## config.mk

```make
export PLATFORM = asap7
export DESIGN_NAME = pc_sequencer
export DESIGN_NICKNAME = d
export VERILOG_FILES = /design/src/rtl/pc_sequencer.sv
export SDC_FILE = /design/constraint.sdc
export NUM_CORES = 1
export LEC_CHECK = 0
export BUFFER_PORTS_ARGS = -buffer_cell BUFx2_ASAP7_75t_R
export CAP_MARGIN = 20
export CORE_ASPECT_RATIO = 1.2
export CORE_MARGIN = 1
export CORE_UTILIZATION = 51
export CORNER = BC
export DETAILED_ROUTE_END_ITERATION = 8
export PLACE_DENSITY = 0.95
export SETUP_SLACK_MARGIN = 15.0
export SLEW_MARGIN = 20
export SYNTH_ARGS = -nofsm -noshare
export SYNTH_HDL_FRONTEND = slang
export SYNTH_SLANG_ARGS = --single-unit
```

## constraint.sdc

```tcl
# times in ps, capacitances in fF
create_clock -name clk -period 1030 [get_ports clk]
set_clock_uncertainty 10 [all_clocks]
set_input_delay 309 -clock clk [delete_from_list [all_inputs] [get_ports clk]]
set_output_delay 309 -clock clk [all_outputs]
set_load 2 [all_outputs]
```

## src/rtl/pc_sequencer.sv

```systemverilog
// IF-stage fetch sequencer: chooses the next PC address and PC load enable,
// handling redirects, hazard stalls, HALT detection and debug single-step.
module pc_sequencer #(
   parameter int                    ADDR_WIDTH = 32,
   parameter logic [ADDR_WIDTH-1:0] RESET_ADDR = {ADDR_WIDTH{1'b0}},
   parameter logic [31:0]           HALT_INSTR = 32'hFFFF_FFFF
) (
   input  logic                  clk,
   input  logic                  rst_n,
   input  logic [ADDR_WIDTH-1:0] pc_current,
   input  logic [31:0]           instr,
   input  logic                  stall,
   input  logic                  branch_taken,
   input  logic [ADDR_WIDTH-1:0] branch_target,
   input  logic                  jump_taken,
   input  logic [ADDR_WIDTH-1:0] jump_target,
   input  logic                  mode_step,
   input  logic                  step_req,
   input  logic                  resume,
   output logic [ADDR_WIDTH-1:0] pc_next,
   output logic                  pc_enable,
   output logic                  flush_if,
   output logic                  halted,
   output logic [31:0]           fetch_count
);

   typedef enum logic [1:0] {
      RUN       = 2'd0,
      STEP_WAIT = 2'd1,
      STEP_GO   = 2'd2,
      HALTED    = 2'd3
   } state_t;

   state_t                  state_r;
   state_t                  state_s;
   logic                    step_prev_r;
   logic                    halted_r;
   logic [31:0]             fetch_count_r;
   logic [ADDR_WIDTH-1:0]   seq_addr_s;
   logic [ADDR_WIDTH-1:0]   mux_addr_s;
   logic                    redirect_s;
   logic                    step_edge_s;
   logic                    is_halt_s;

   // A stalled redirect is not consumed, so it neither flushes nor masks HALT.
   assign seq_addr_s  = pc_current + ADDR_WIDTH'(4);
   assign redirect_s  = (jump_taken | branch_taken) & ~stall;
   assign step_edge_s = step_req & ~step_prev_r;
   assign is_halt_s   = (instr == HALT_INSTR) & ~redirect_s;

   // Next-address priority mux: jump over branch over sequential.
   always_comb begin
      mux_addr_s = seq_addr_s;
      if (jump_taken) begin
         mux_addr_s = jump_target;
      end else if (branch_taken) begin
         mux_addr_s = branch_target;
      end else begin
         mux_addr_s = seq_addr_s;
      end
   end

   // State register and registered status outputs.
   always_ff @(posedge clk) begin
      if (!rst_n) begin
         state_r       <= RUN;
         step_prev_r   <= 1'b0;
         halted_r      <= 1'b0;
         fetch_count_r <= 32'd0;
      end else begin
         state_r     <= state_s;
         step_prev_r <= step_req;
         halted_r    <= (state_s == HALTED);
         if (pc_enable) begin
            fetch_count_r <= fetch_count_r + 32'd1;
         end else begin
            fetch_count_r <= fetch_count_r;
         end
      end
   end

   // Next-state logic.
   always_comb begin
      state_s = state_r;
      case (state_r)
         RUN: begin
            if (mode_step) begin
               state_s = STEP_WAIT;
            end else if (is_halt_s && !stall) begin
               state_s = HALTED;
            end else begin
               state_s = RUN;
            end
         end
         STEP_WAIT: begin
            if (!mode_step) begin
               state_s = RUN;
            end else if (is_halt_s) begin
               state_s = HALTED;
            end else if (step_edge_s) begin
               state_s = STEP_GO;
            end else begin
               state_s = STEP_WAIT;
            end
         end
         STEP_GO: begin
            if (is_halt_s) begin
               state_s = HALTED;
            end else if (!stall) begin
               state_s = STEP_WAIT;
            end else begin
               state_s = STEP_GO;
            end
         end
         HALTED: begin
            if (resume) begin
               state_s = mode_step ? STEP_WAIT : RUN;
            end else begin
               state_s = HALTED;
            end
         end
         default: state_s = RUN;
      endcase
   end

   // Output logic; reset forces a load of RESET_ADDR into the PC.
   always_comb begin
      pc_next   = mux_addr_s;
      pc_enable = 1'b0;
      flush_if  = 1'b0;
      if (!rst_n) begin
         pc_next   = RESET_ADDR;
         pc_enable = 1'b1;
         flush_if  = 1'b1;
      end else begin
         case (state_r)
            RUN: begin
               if (mode_step || (is_halt_s && !stall)) begin
                  pc_enable = 1'b0;
               end else begin
                  pc_enable = ~stall;
                  flush_if  = redirect_s;
               end
            end
            STEP_WAIT: pc_enable = 1'b0;
            STEP_GO: begin
               if (is_halt_s) begin
                  pc_enable = 1'b0;
               end else begin
                  pc_enable = ~stall;
                  flush_if  = redirect_s;
               end
            end
            HALTED: begin
               // Resume steps past the HALT word; pending redirects are ignored.
               if (resume) begin
                  pc_enable = 1'b1;
                  pc_next   = seq_addr_s;
               end else begin
                  pc_enable = 1'b0;
               end
            end
            default: pc_enable = 1'b0;
         endcase
      end
   end

   assign halted      = halted_r;
   assign fetch_count = fetch_count_r;

endmodule

```

Word level (Yosys, flattened, before mapping)
Index checks and enable logic that the tools add are counted.
{"block": "word_totals", "regBits": 36, "latch_bits": 0, "ram_bits": 0, "romBits": 0, "in_bits": 136, "output_inout_bits": 67, "elab_cells": 46, "n_memories": 0}
{"block": "classes", "add_sub_neg": 2, "mul": 0, "div_mod_pow": 0, "order_cmp": 0, "eq_ne": 5, "n_shift": 0, "muxes": 24, "n_bitwise": 7, "n_reduce_logical": 4}
{"operator": "32-bit 2-to-1 mux", "n": 5}
{"operator": "32-bit by 1-bit adder with 32-bit output (second input constant)", "n": 1}
{"operator": "32-bit by 3-bit adder with 32-bit output (second input constant)", "n": 1}
{"operator": "32-bit equality test (second input constant)", "n": 1}
{"operator": "2-bit 2-to-1 mux", "n": 8}
{"operator": "1-bit 2-to-1 mux", "n": 8}
{"operator": "2-bit one-hot mux with 4 select lines", "n": 1}
{"operator": "2-bit equality test (second input constant)", "n": 3}
{"operator": "1-bit one-hot mux with 4 select lines", "n": 1}
{"operator": "1-bit AND", "n": 3}
{"operator": "1-bit inverter", "n": 3}
{"operator": "2-bit by 1-bit equality test with 1-bit output (second input constant)", "n": 1}
{"operator": "2-bit zero test", "n": 1}
{"operator": "1-bit one-hot mux with 2 select lines", "n": 1}
{"operator": "1-bit logical AND", "n": 1}
{"operator": "1-bit zero test", "n": 1}
{"operator": "1-bit logical OR", "n": 1}
{"operator": "1-bit OR", "n": 1}

Longest topological paths before layout
Gate-level depths: netlist of the first run.
{"block": "depth", "word_depth": 9, "ltp_mapped": 8, "mapped_depth_nobuf": 7}

Worst setup path after synthesis of the first run
No wires, ideal clock.
{"block": "synth_path", "path_type": "input to output", "start": "input port pc_current[6]", "end": "output port pc_next[29]", "arrival_ps": 492.2, "t_required_ps": 711.0, "path_slack_ps": 218.8, "cell_stages": 7, "path_buffers": 1, "cell_sequence": "AND5x2 -> AND5x2 -> AND5x2 -> BUFx6f -> AND4x2 -> XOR2x1 -> AO32x2"}
{"block": "synth_between", "elab_chain_len": 6}
{"element": "start: declaration", "line_no": "10", "text": "input logic [ADDR_WIDTH-1:0] pc_current,"}
{"element": "32-bit by 3-bit adder with 32-bit output *", "line_no": "46", "text": "assign seq_addr_s = pc_current + ADDR_WIDTH'(4);"}
{"element": "32-bit 2-to-1 mux", "line_no": "56", "text": "end else if (branch_taken) begin"}
{"element": "32-bit 2-to-1 mux", "line_no": "54", "text": "if (jump_taken) begin"}
{"element": "32-bit 2-to-1 mux", "line_no": "156", "text": "if (resume) begin"}
{"element": "32-bit 2-to-1 mux *", "line_no": "136", "text": "case (state_r)"}
{"element": "32-bit 2-to-1 mux *", "line_no": "131", "text": "if (!rst_n) begin"}
{"element": "end: declaration", "line_no": "20", "text": "output logic [ADDR_WIDTH-1:0] pc_next,"}
Mark *: on every way between the ends. The rest lies on a longest branch, timed or not.

Worst setup path in the final report of the first run
{"block": "layout_path", "start": "input port jump_taken", "end": "output port pc_enable"}
{"block": "layout_between", "elab_chain_len": 9, "word_cells_on_any_way": 10, "classes_between": "4 x mux; 4 x bitwise; 2 x reduce/logical"}
{"element": "start: declaration", "line_no": "15", "text": "input logic jump_taken,"}
{"element": "1-bit OR *", "line_no": "47", "text": "assign redirect_s = (jump_taken | branch_taken) & ~stall;"}
{"element": "1-bit AND *", "line_no": "47"}
{"element": "1-bit inverter *", "line_no": "49", "text": "assign is_halt_s = (instr == HALT_INSTR) & ~redirect_s;"}
{"element": "1-bit AND *", "line_no": "49"}
{"element": "1-bit logical AND", "line_no": "138", "text": "if (mode_step || (is_halt_s && !stall)) begin"}
{"element": "1-bit logical OR", "line_no": "138"}
{"element": "1-bit 2-to-1 mux", "line_no": "138"}
{"element": "1-bit one-hot mux with 4 select lines *", "line_no": "136"}
{"element": "1-bit 2-to-1 mux *", "line_no": "131"}
{"element": "end: declaration", "line_no": "21", "text": "output logic pc_enable,"}
Marks and branches as above.

==> summary.txt, run 1 <==
status -> finished, final reports clean
fin crit share -> 0.830
Slew headroom -> 0.584
die height -> 12.6 µm
syn nets -> 532
Hold Crit Depth -> 1
Cells after Synth -> 396
R2R setup slack -> 723 ps
clock buffer depth -> 2
DR WL M4 -> 204 µm
PortBufs -> 202
crit path from -> jump_taken
H-tree Lvls -> 2
depth of the worst register-to-register path -> 6
Worst-path clk slew -> 21 ps
CTS tree -> done
post-route cell area -> 63.9 µm²
pin count of the biggest net entering global routing -> 65
die area -> 137 µm²
Initial Util -> 0.518
RePlAce Congestion -> 0.571
Yosys top cell by area -> DFFHQNx1
Netlist cell types -> 36
syn avg cell area -> 0.121 µm²
endpoints failing setup -> 0
CP max FO -> 46
post-synth top area share -> 0.218
placed cell areas -> 63.2 µm²
CP startpoint kind -> primary input
vias in the first global route -> 4801
Post-CTS Resized -> 0
DRC viols -> 0
Setup TNS -> 0 ps
Hold EP -> fetch_count[11]$_SDFFE_PN0P_
CP required -> 711 ps
Least-Margin Pin Slew -> 133 ps
Antenna diodes -> 0
Pre-antenna DRT Iters -> 4
M3 wire length -> 619 µm
final WL -> 1.30 mm
Yosys reg bits -> 36
Row Count -> 39
TritonCTS Sinks -> 36
Hold Buf Count CTS -> 0
Routed Antenna Nets -> 0
RSZ-0062 raised after global routing -> no
DRT iter0 DRCs -> 107
routed vias -> 4718
pwr dens -> 2020 nW/µm²
Setup CP Type -> primary input to output port
Seq/Total Area, Yosys -> 0.218
DIE WIDTH -> 10.9 µm
Synth warnings -> 1
Core ar. -> 92.7 µm²
Clock Latency Late Sink -> 39 ps
Tmin final -> 855 ps
Fmax -> 1170 MHz
WL per Instance -> 1.97 µm
final slew viol count -> 0
Hold Crit Class -> register to register
Post-DP HPWL -> 1.10 mm
VDD IR max -> 678 µV
post-CTS setup buffer count -> 0
Max-cap violations -> 0
cts bufs inserted -> 5
wire length on M2 -> 371 µm
CP Capture Type -> output port
worst r2r dst -> fetch_count[11]$_SDFFE_PN0P_
first-pass GRT wire length -> 2.09 mm
Final nets -> 717
Final Hold Fails -> 0
worst r2r src -> state_r[1]$_SDFF_PN0_
CP Data Arrival Time -> 536 ps
layout cell share with drive strength beyond 1 -> 0.539
cell area after synthesis -> 48.1 µm²
IO Pins -> 203
filler cell count -> 471
Clock Tree Root -> BUFx2
GRT overflow -> 0
Layout area overhead -> 32.9%
leak pwr -> 38.9 nW
worst hold path startpoint -> fetch_count[11]$_SDFFE_PN0P_
synth top area cells -> DFFHQNx1, AO22x1, OAI21x1, AND2x2, OA211x2
vias per cell -> 7.16
GRT Total Usage -> 0.113
stage by stage:
stage	util	std cells	power [mW]	hold slack (ps)	setup WS, ps
global route	0.689	659	0.133	31.3	163
detailed placement	0.682	652	0.0999	29.2	174
CTS	0.689	659	0.129	29.4	174
global placement	0.682	652	0.0991	28.2	178
floorplan	-	396	0.0810	27.1	219
finish	0.689	659	0.129	29.1	175
layout by cell type (no fill, tap or decap):
master,instances
OAI21x1,26
XOR2x2,12
AND4x1,7
OR2x2,8
BUFx12,1
AOI221x1,2
OR2x4,1
AOI21x1,2
AND4x2,6
XOR2x1,4
AND5x1,5
OR4x1,10
BUFx2,208
AND2x2,28
AO32x1,14
AO32x2,1
AND3x1,22
OR3x1,20
XNOR2x2,13
AO21x1,8
BUFx3,2
AND5x2,3
OR3x2,1
AO221x1,2
NAND2x1,11
AOI211x1,3
INVx1,43
INVx2,1
NOR2x1,4
AO22x1,45
NOR3x1,1
OR5x1,3
OA21x2,8
DFFHQNx1,36
OA211x2,19
AO211x2,1
kinds of logic after synthesis:
group / synth area share
simple gates: 0.265
compound gates: 0.336
xor+xnor: 0.0980
flops: 0.218
buf+inv: 0.0825
worst max path at each step:
stage                        to  cells past startpoint
floorplan           pc_next[29]                      7
global placement      pc_enable                      8
detailed placement    pc_enable                      8
CTS                   pc_enable                      8
global route          pc_enable                      8
finish                pc_enable                      8
per-layer routing:
layer  vias to the layer above  GRT usage  share of wire
M7                           -          0              0
M2                        2331      0.194           0.29
M6                           0          0              0
M5                           0     0.0575          0.081
M4                         123     0.0767           0.16
M1                        1841          -              -
M3                         423      0.228           0.48
synth_stat cells:
library cell / count
XOR2x1: 4
OA211x2: 19
AOI21x1: 2
XOR2x2: 12
AOI221x1: 2
AO21x1: 8
DFFHQNx1: 36
NOR3x1: 1
AOI211x1: 3
AND2x2: 28
OR3x1: 20
INVx1: 43
OAI21x1: 26
AO32x1: 14
BUFx6f: 1
NOR2x1: 4
NAND2x1: 11
OR2x4: 1
AND4x1: 7
AO22x1: 45
OA21x2: 8
AND4x2: 6
AND5x2: 3
OR2x2: 8
AO221x1: 2
AO32x2: 1
BUFx3: 4
OR4x1: 10
XNOR2x2: 13
INVx2: 1
BUFx2: 21
OR5x1: 3
OR3x2: 1
AND3x1: 22
AND5x1: 5
AO211x2: 1
registers in the layout, indices dropped and copies added, names as in the netlist:
register	flops
state_r	2
step_prev_r	1
fetch_count	32
halted	1
critical path, cell delays in order:
cell and delay (ps):
BUFx2 33, NOR2x1 23, OR2x2 20, AND5x1 34, OA21x2 18, BUFx3 41
INVx2 25, BUFx2 23
report_power, final:
group / internal (mW) / total, mW / switching (mW)
registers: 0.0530 / 0.0535 / 0.000539
clock network: 0.0143 / 0.0311 / 0.0168
logic: 0.0247 / 0.0443 / 0.0196
total: 0.0920 / 0.129 / 0.0369
final cells by class:
| class | count | area (µm²) | share of cell area |
|---|---|---|---|
| flip-flops and latches | 36 | 10.5 | 0.164 |
| clock buffers | 7 | 0.671 | 0.0105 |
| well taps | 78 | 2.27 | 0.0356 |
| inverters | 44 | 1.94 | 0.0304 |
| multi-input cells | 290 | 33.6 | 0.526 |
| repair buffers | 204 | 14.9 | 0.233 |
No activity file was read; power rests on OpenSTA's default activity.
==> inputs of run 2 (changes only) <==
CORE_UTILIZATION = 48   (was 51)
PLACE_DENSITY = 0.94   (was 0.95)
clock period = 810 ps   (was 1030 ps; I/O delays follow)
==> run 2 against run 1 <==
Power increased by 30%. Sequential power increased by 28%. Highest routed layer unchanged. Largest power group unchanged. Clock-buffer cell count did not move. Global-route usage down 0.38 points. Sequential share of layout area about the same. Critical path depth stayed put. First-iteration DRC count rose by 34%. Critical endpoint is now pc_next[26]. Die area increased by 5.2%. Routed wire length up 3.4%. Core utilization decreased by 3.6 points. Sequential cell count is the same.
==> summary.txt, run 2 (synthesized netlist as in run 1, its figures left out) <==
VDD IR max -> 1050 µV
final WL -> 1.34 mm
first-pass GRT wire length -> 2.08 mm
Worst-path clk slew -> 16 ps
Least-Margin Pin Slew -> 134 ps
final core utilization -> 0.653
max FFs per register -> 32
CP startpoint kind -> primary input
CP Capture Type -> output port
Max-cap violations -> 0
PortBufs -> 202
Core ar. -> 98.0 µm²
CP required -> 557 ps
IO Pins -> 203
Pre-antenna DRT Iters -> 4
vias per cell -> 7.03
Antenna diodes -> 0
pin count of the biggest net entering global routing -> 46
leak pwr -> 39.0 nW
CTS tree -> done
vias in the first global route -> 4778
clock buffer depth -> 2
DRT iter0 DRCs -> 143
Tmin final -> 717 ps
final slew viol count -> 0
Final Hold Fails -> 0
die area -> 144 µm²
most common cell after layout, fill and taps aside -> BUFx2
Setup TNS -> 0 ps
Clock Tree Root -> BUFx4
Clock Latency Late Sink -> 41 ps
RSZ-0062 raised after global routing -> no
GRT overflow -> 0
layout cell share with drive strength beyond 1 -> 0.539
CP Data Arrival Time -> 464 ps
pre-CTS WS -> 92.6 ps
Row Count -> 40
DRC viols -> 0
Slew headroom -> 0.582
routed vias -> 4648
Crit path largest cell delay -> 44 ps
TritonCTS Sinks -> 36
crit-path leading delay family -> simple AND/OR/NAND/NOR gates
Layout area overhead -> 33.2%
CP max FO -> 11
placed cell areas -> 63.3 µm²
CP Buf/Inv Count -> 2
WL per Instance -> 2.03 µm
Post-DP HPWL -> 1.13 mm
die height -> 13.0 µm
post-CTS setup buffer count -> 0
GRT Total Usage -> 0.109
Hold Buf Count CTS -> 0
H-tree Lvls -> 2
crit path cell chain -> BUFx2 -> AND5x2 -> AND5x2 -> AND5x2 -> AND4x2 -> XOR2x2 -> AO32x1 -> BUFx2
endpoints failing setup -> 0
Routed Antenna Nets -> 0
setup ws final -> 92.6 ps
RePlAce Congestion -> 0.658
Post-CTS Resized -> 0
fin crit share -> 0.886
slowest CP cell -> AND5x2
most frequent cell on the critical path -> AND5x2
Hold Crit Class -> register to register
Fmax -> 1390 MHz
Final nets -> 717
filler cell count -> 528
Initial Util -> 0.490
status -> finished, final reports clean
Setup CP Type -> primary input to output port
pwr dens -> 2610 nW/µm²
most frequent cells in the layout -> BUFx2, AO22x1, INVx1
DIE WIDTH -> 11.1 µm
post-route cell area -> 64.0 µm²
cts bufs inserted -> 5
run 2: changes by cell type in the layout (fill, tap and decap cells not counted):
cell,before,now
BUFx12,1,0
BUFx2,208,202
BUFx4,0,5
BUFx4f,0,2
run 2: final cells by class:
cell class              instances  area, µm²  share of cell area
multi-input cells             290       33.6               0.525
repair buffers                204       14.9               0.233
flip-flops and latches         36       10.5               0.164
well taps                      80       2.33              0.0364
inverters                      44       1.94              0.0303
clock buffers                   7      0.744              0.0116
run 2: metal layers:
layer	GRT usage	wire, µm	vias up	part of all wire
M1	-	-	1842	-
M2	0.176	372	2310	0.28
M3	0.229	649	377	0.48
M4	0.0733	211	119	0.16
M5	0.0570	111	0	0.083
M6	0	0	0	0
M7	0	0	-	0
run 2: path summary, 6_finish.rpt:
| kind | startpoint | endpoint | slack (ps) | cells after the start |
|---|---|---|---|---|
| worst max register to register | state_r[1]$_SDFF_PN0_ | fetch_count[20]$_SDFFE_PN0P_ | 514 | 6 |
| worst min-delay path | fetch_count[11]$_SDFFE_PN0P_ | fetch_count[11]$_SDFFE_PN0P_ | 29 | 1 |
| worst min register to register | fetch_count[11]$_SDFFE_PN0P_ | fetch_count[11]$_SDFFE_PN0P_ | 29 | 1 |
| worst max-delay path | pc_current[5] | pc_next[26] | 93 | 8 |
run 2: per-stage QoR:
| stage | power [mW] | instances | hold WS (ps) |
|---|---|---|---|
| after floorplan | 0.103 | 396 | 27.1 |
| after global placement | 0.126 | 654 | 29.0 |
| after detailed placement | 0.127 | 654 | 29.2 |
| after CTS | 0.167 | 661 | 29.4 |
| after global routing | 0.171 | 661 | 30.4 |
| final | 0.167 | 661 | 29.4 |
run 2: power breakdown:
part	total, mW	switching (mW)	internal, mW	leakage (nW)
logic	0.0563	0.0249	0.0313	32.5
registers	0.0684	0.000656	0.0677	5.93
clock network	0.0424	0.0217	0.0207	0.554
==> inputs of run 3 (changes only) <==
PLACE_DENSITY = 0.88   (was 0.94)
==> run 3 against run 2 <==
Routed wire length shrank 3.7%. Sequential cell count is the same. Combinational power is essentially flat. Die area is the same. Critical path type unchanged. Register-to-register slack gained 2 ps. Sequential power is essentially flat. Power shrank 0.14%. Fmax is essentially flat. Largest cell class unchanged. Worst setup slack lost 0.17 ps. Design area is essentially flat. Clock-buffer cell count grew 1. Core utilization is essentially flat.
==> summary.txt, run 3 (synthesized netlist as in run 1, its figures left out) <==
Row Count -> 40
status -> finished, final reports clean
Layout area overhead -> 33.3%
DIE WIDTH -> 11.1 µm
multi-input combinational cell area -> 33.6 µm²
routed vias -> 4612
pre-CTS WS -> 92.8 ps
WL per Instance -> 1.95 µm
VDD IR max -> 1420 µV
DRC viols -> 0
cts bufs inserted -> 5
Core ar. -> 98.0 µm²
Initial Util -> 0.490
CP max FO -> 11
die area -> 144 µm²
GRT overflow -> 0
Tmin final -> 718 ps
Hold Buf Count CTS -> 0
CP startpoint kind -> primary input
vias in the first global route -> 4626
setup ws final -> 92.5 ps
Post-DP HPWL -> 1.08 mm
register area -> 10.5 µm²
M3 wire length -> 633 µm
Setup CP Type -> primary input to output port
endpoints failing setup -> 0
Final Hold Fails -> 0
CP required -> 557 ps
first-pass GRT wire length -> 2.03 mm
DR WL M4 -> 217 µm
clock buffer depth -> 2
TritonCTS Sinks -> 36
Hold Crit Class -> register to register
Clock Latency Late Sink -> 41 ps
die height -> 13.0 µm
CP Capture Type -> output port
pwr dens -> 2610 nW/µm²
max FFs per register -> 32
PortBufs -> 202
wire length on M2 -> 362 µm
Worst-path clk slew -> 15 ps
CP Data Arrival Time -> 465 ps
RePlAce Congestion -> 0.607
Setup TNS -> 0 ps
Slew headroom -> 0.579
Max-cap violations -> 0
most common cell after layout, fill and taps aside -> BUFx2
IO Pins -> 203
GRT Total Usage -> 0.107
vias per cell -> 6.97
Antenna diodes -> 0
H-tree Lvls -> 2
most frequent cells in the layout -> BUFx2, AO22x1, INVx1
final WL -> 1.29 mm
Least-Margin Pin Slew -> 135 ps
fin crit share -> 0.886
Pre-antenna DRT Iters -> 4
Clock Tree Root -> BUFx4
pin count of the biggest net entering global routing -> 46
DRT iter0 DRCs -> 125
RSZ-0062 raised after global routing -> no
filler cell count -> 549
Fmax -> 1390 MHz
layout cell share with drive strength beyond 1 -> 0.540
leak pwr -> 39.0 nW
Post-CTS Resized -> 0
Final nets -> 717
post-CTS setup buffer count -> 0
final slew viol count -> 0
CTS tree -> done
Routed Antenna Nets -> 0
run 3: layout make-up:
type,instances,area share
Tap cell,80,0.0364
Timing Repair Buffer,204,0.233
Inverter,44,0.0303
Clock buffer,8,0.0121
Multi-Input combinational cell,290,0.525
Sequential cell,36,0.164
run 3: metal layers:
layer  track usage  vias up  share of wire
M5          0.0407        0          0.062
M1               -     1842              -
M4          0.0786      111           0.17
M6               0        0              0
M2           0.175     2282           0.28
M7               0        -              0
M3           0.228      377           0.49
run 3: critical path: stages:
cell	delay (ps)
BUFx2	14
AND5x2	35
AND5x2	38
AND5x2	44
AND4x2	29
XOR2x2	19
AO32x1	22
BUFx2	16
run 3: path summary, 6_finish.rpt:
kind              slack (ps)                    startpoint                            to  cells after the start
setup / recovery          92                 pc_current[5]                   pc_next[26]                      8
hold / removal            30  fetch_count[11]$_SDFFE_PN0P_  fetch_count[11]$_SDFFE_PN0P_                      1
setup reg to reg         517         state_r[1]$_SDFF_PN0_  fetch_count[20]$_SDFFE_PN0P_                      6
hold reg to reg           30  fetch_count[11]$_SDFFE_PN0P_  fetch_count[11]$_SDFFE_PN0P_                      1
run 3: power breakdown:
group | switching [mW] | total, mW | internal, mW
sequential | 0.000641 | 0.0684 | 0.0677
combinational | 0.0247 | 0.0560 | 0.0314
clock | 0.0216 | 0.0425 | 0.0209
total | 0.0469 | 0.167 | 0.120
run 3: stage by stage:
stage / instances / power [mW] / utilization / instance area [µm²] / hold WS [ps]
detailed placement: 654 / 0.127 / 0.646 / 63.3 / 29.7
finish: 662 / 0.167 / 0.654 / 64.0 / 30.1
global placement: 654 / 0.126 / 0.646 / 63.3 / 29.2
CTS: 662 / 0.167 / 0.654 / 64.0 / 30.0
global route: 662 / 0.172 / 0.654 / 64.0 / 31.5
floorplan: 396 / 0.103 / - / 48.1 / 27.1
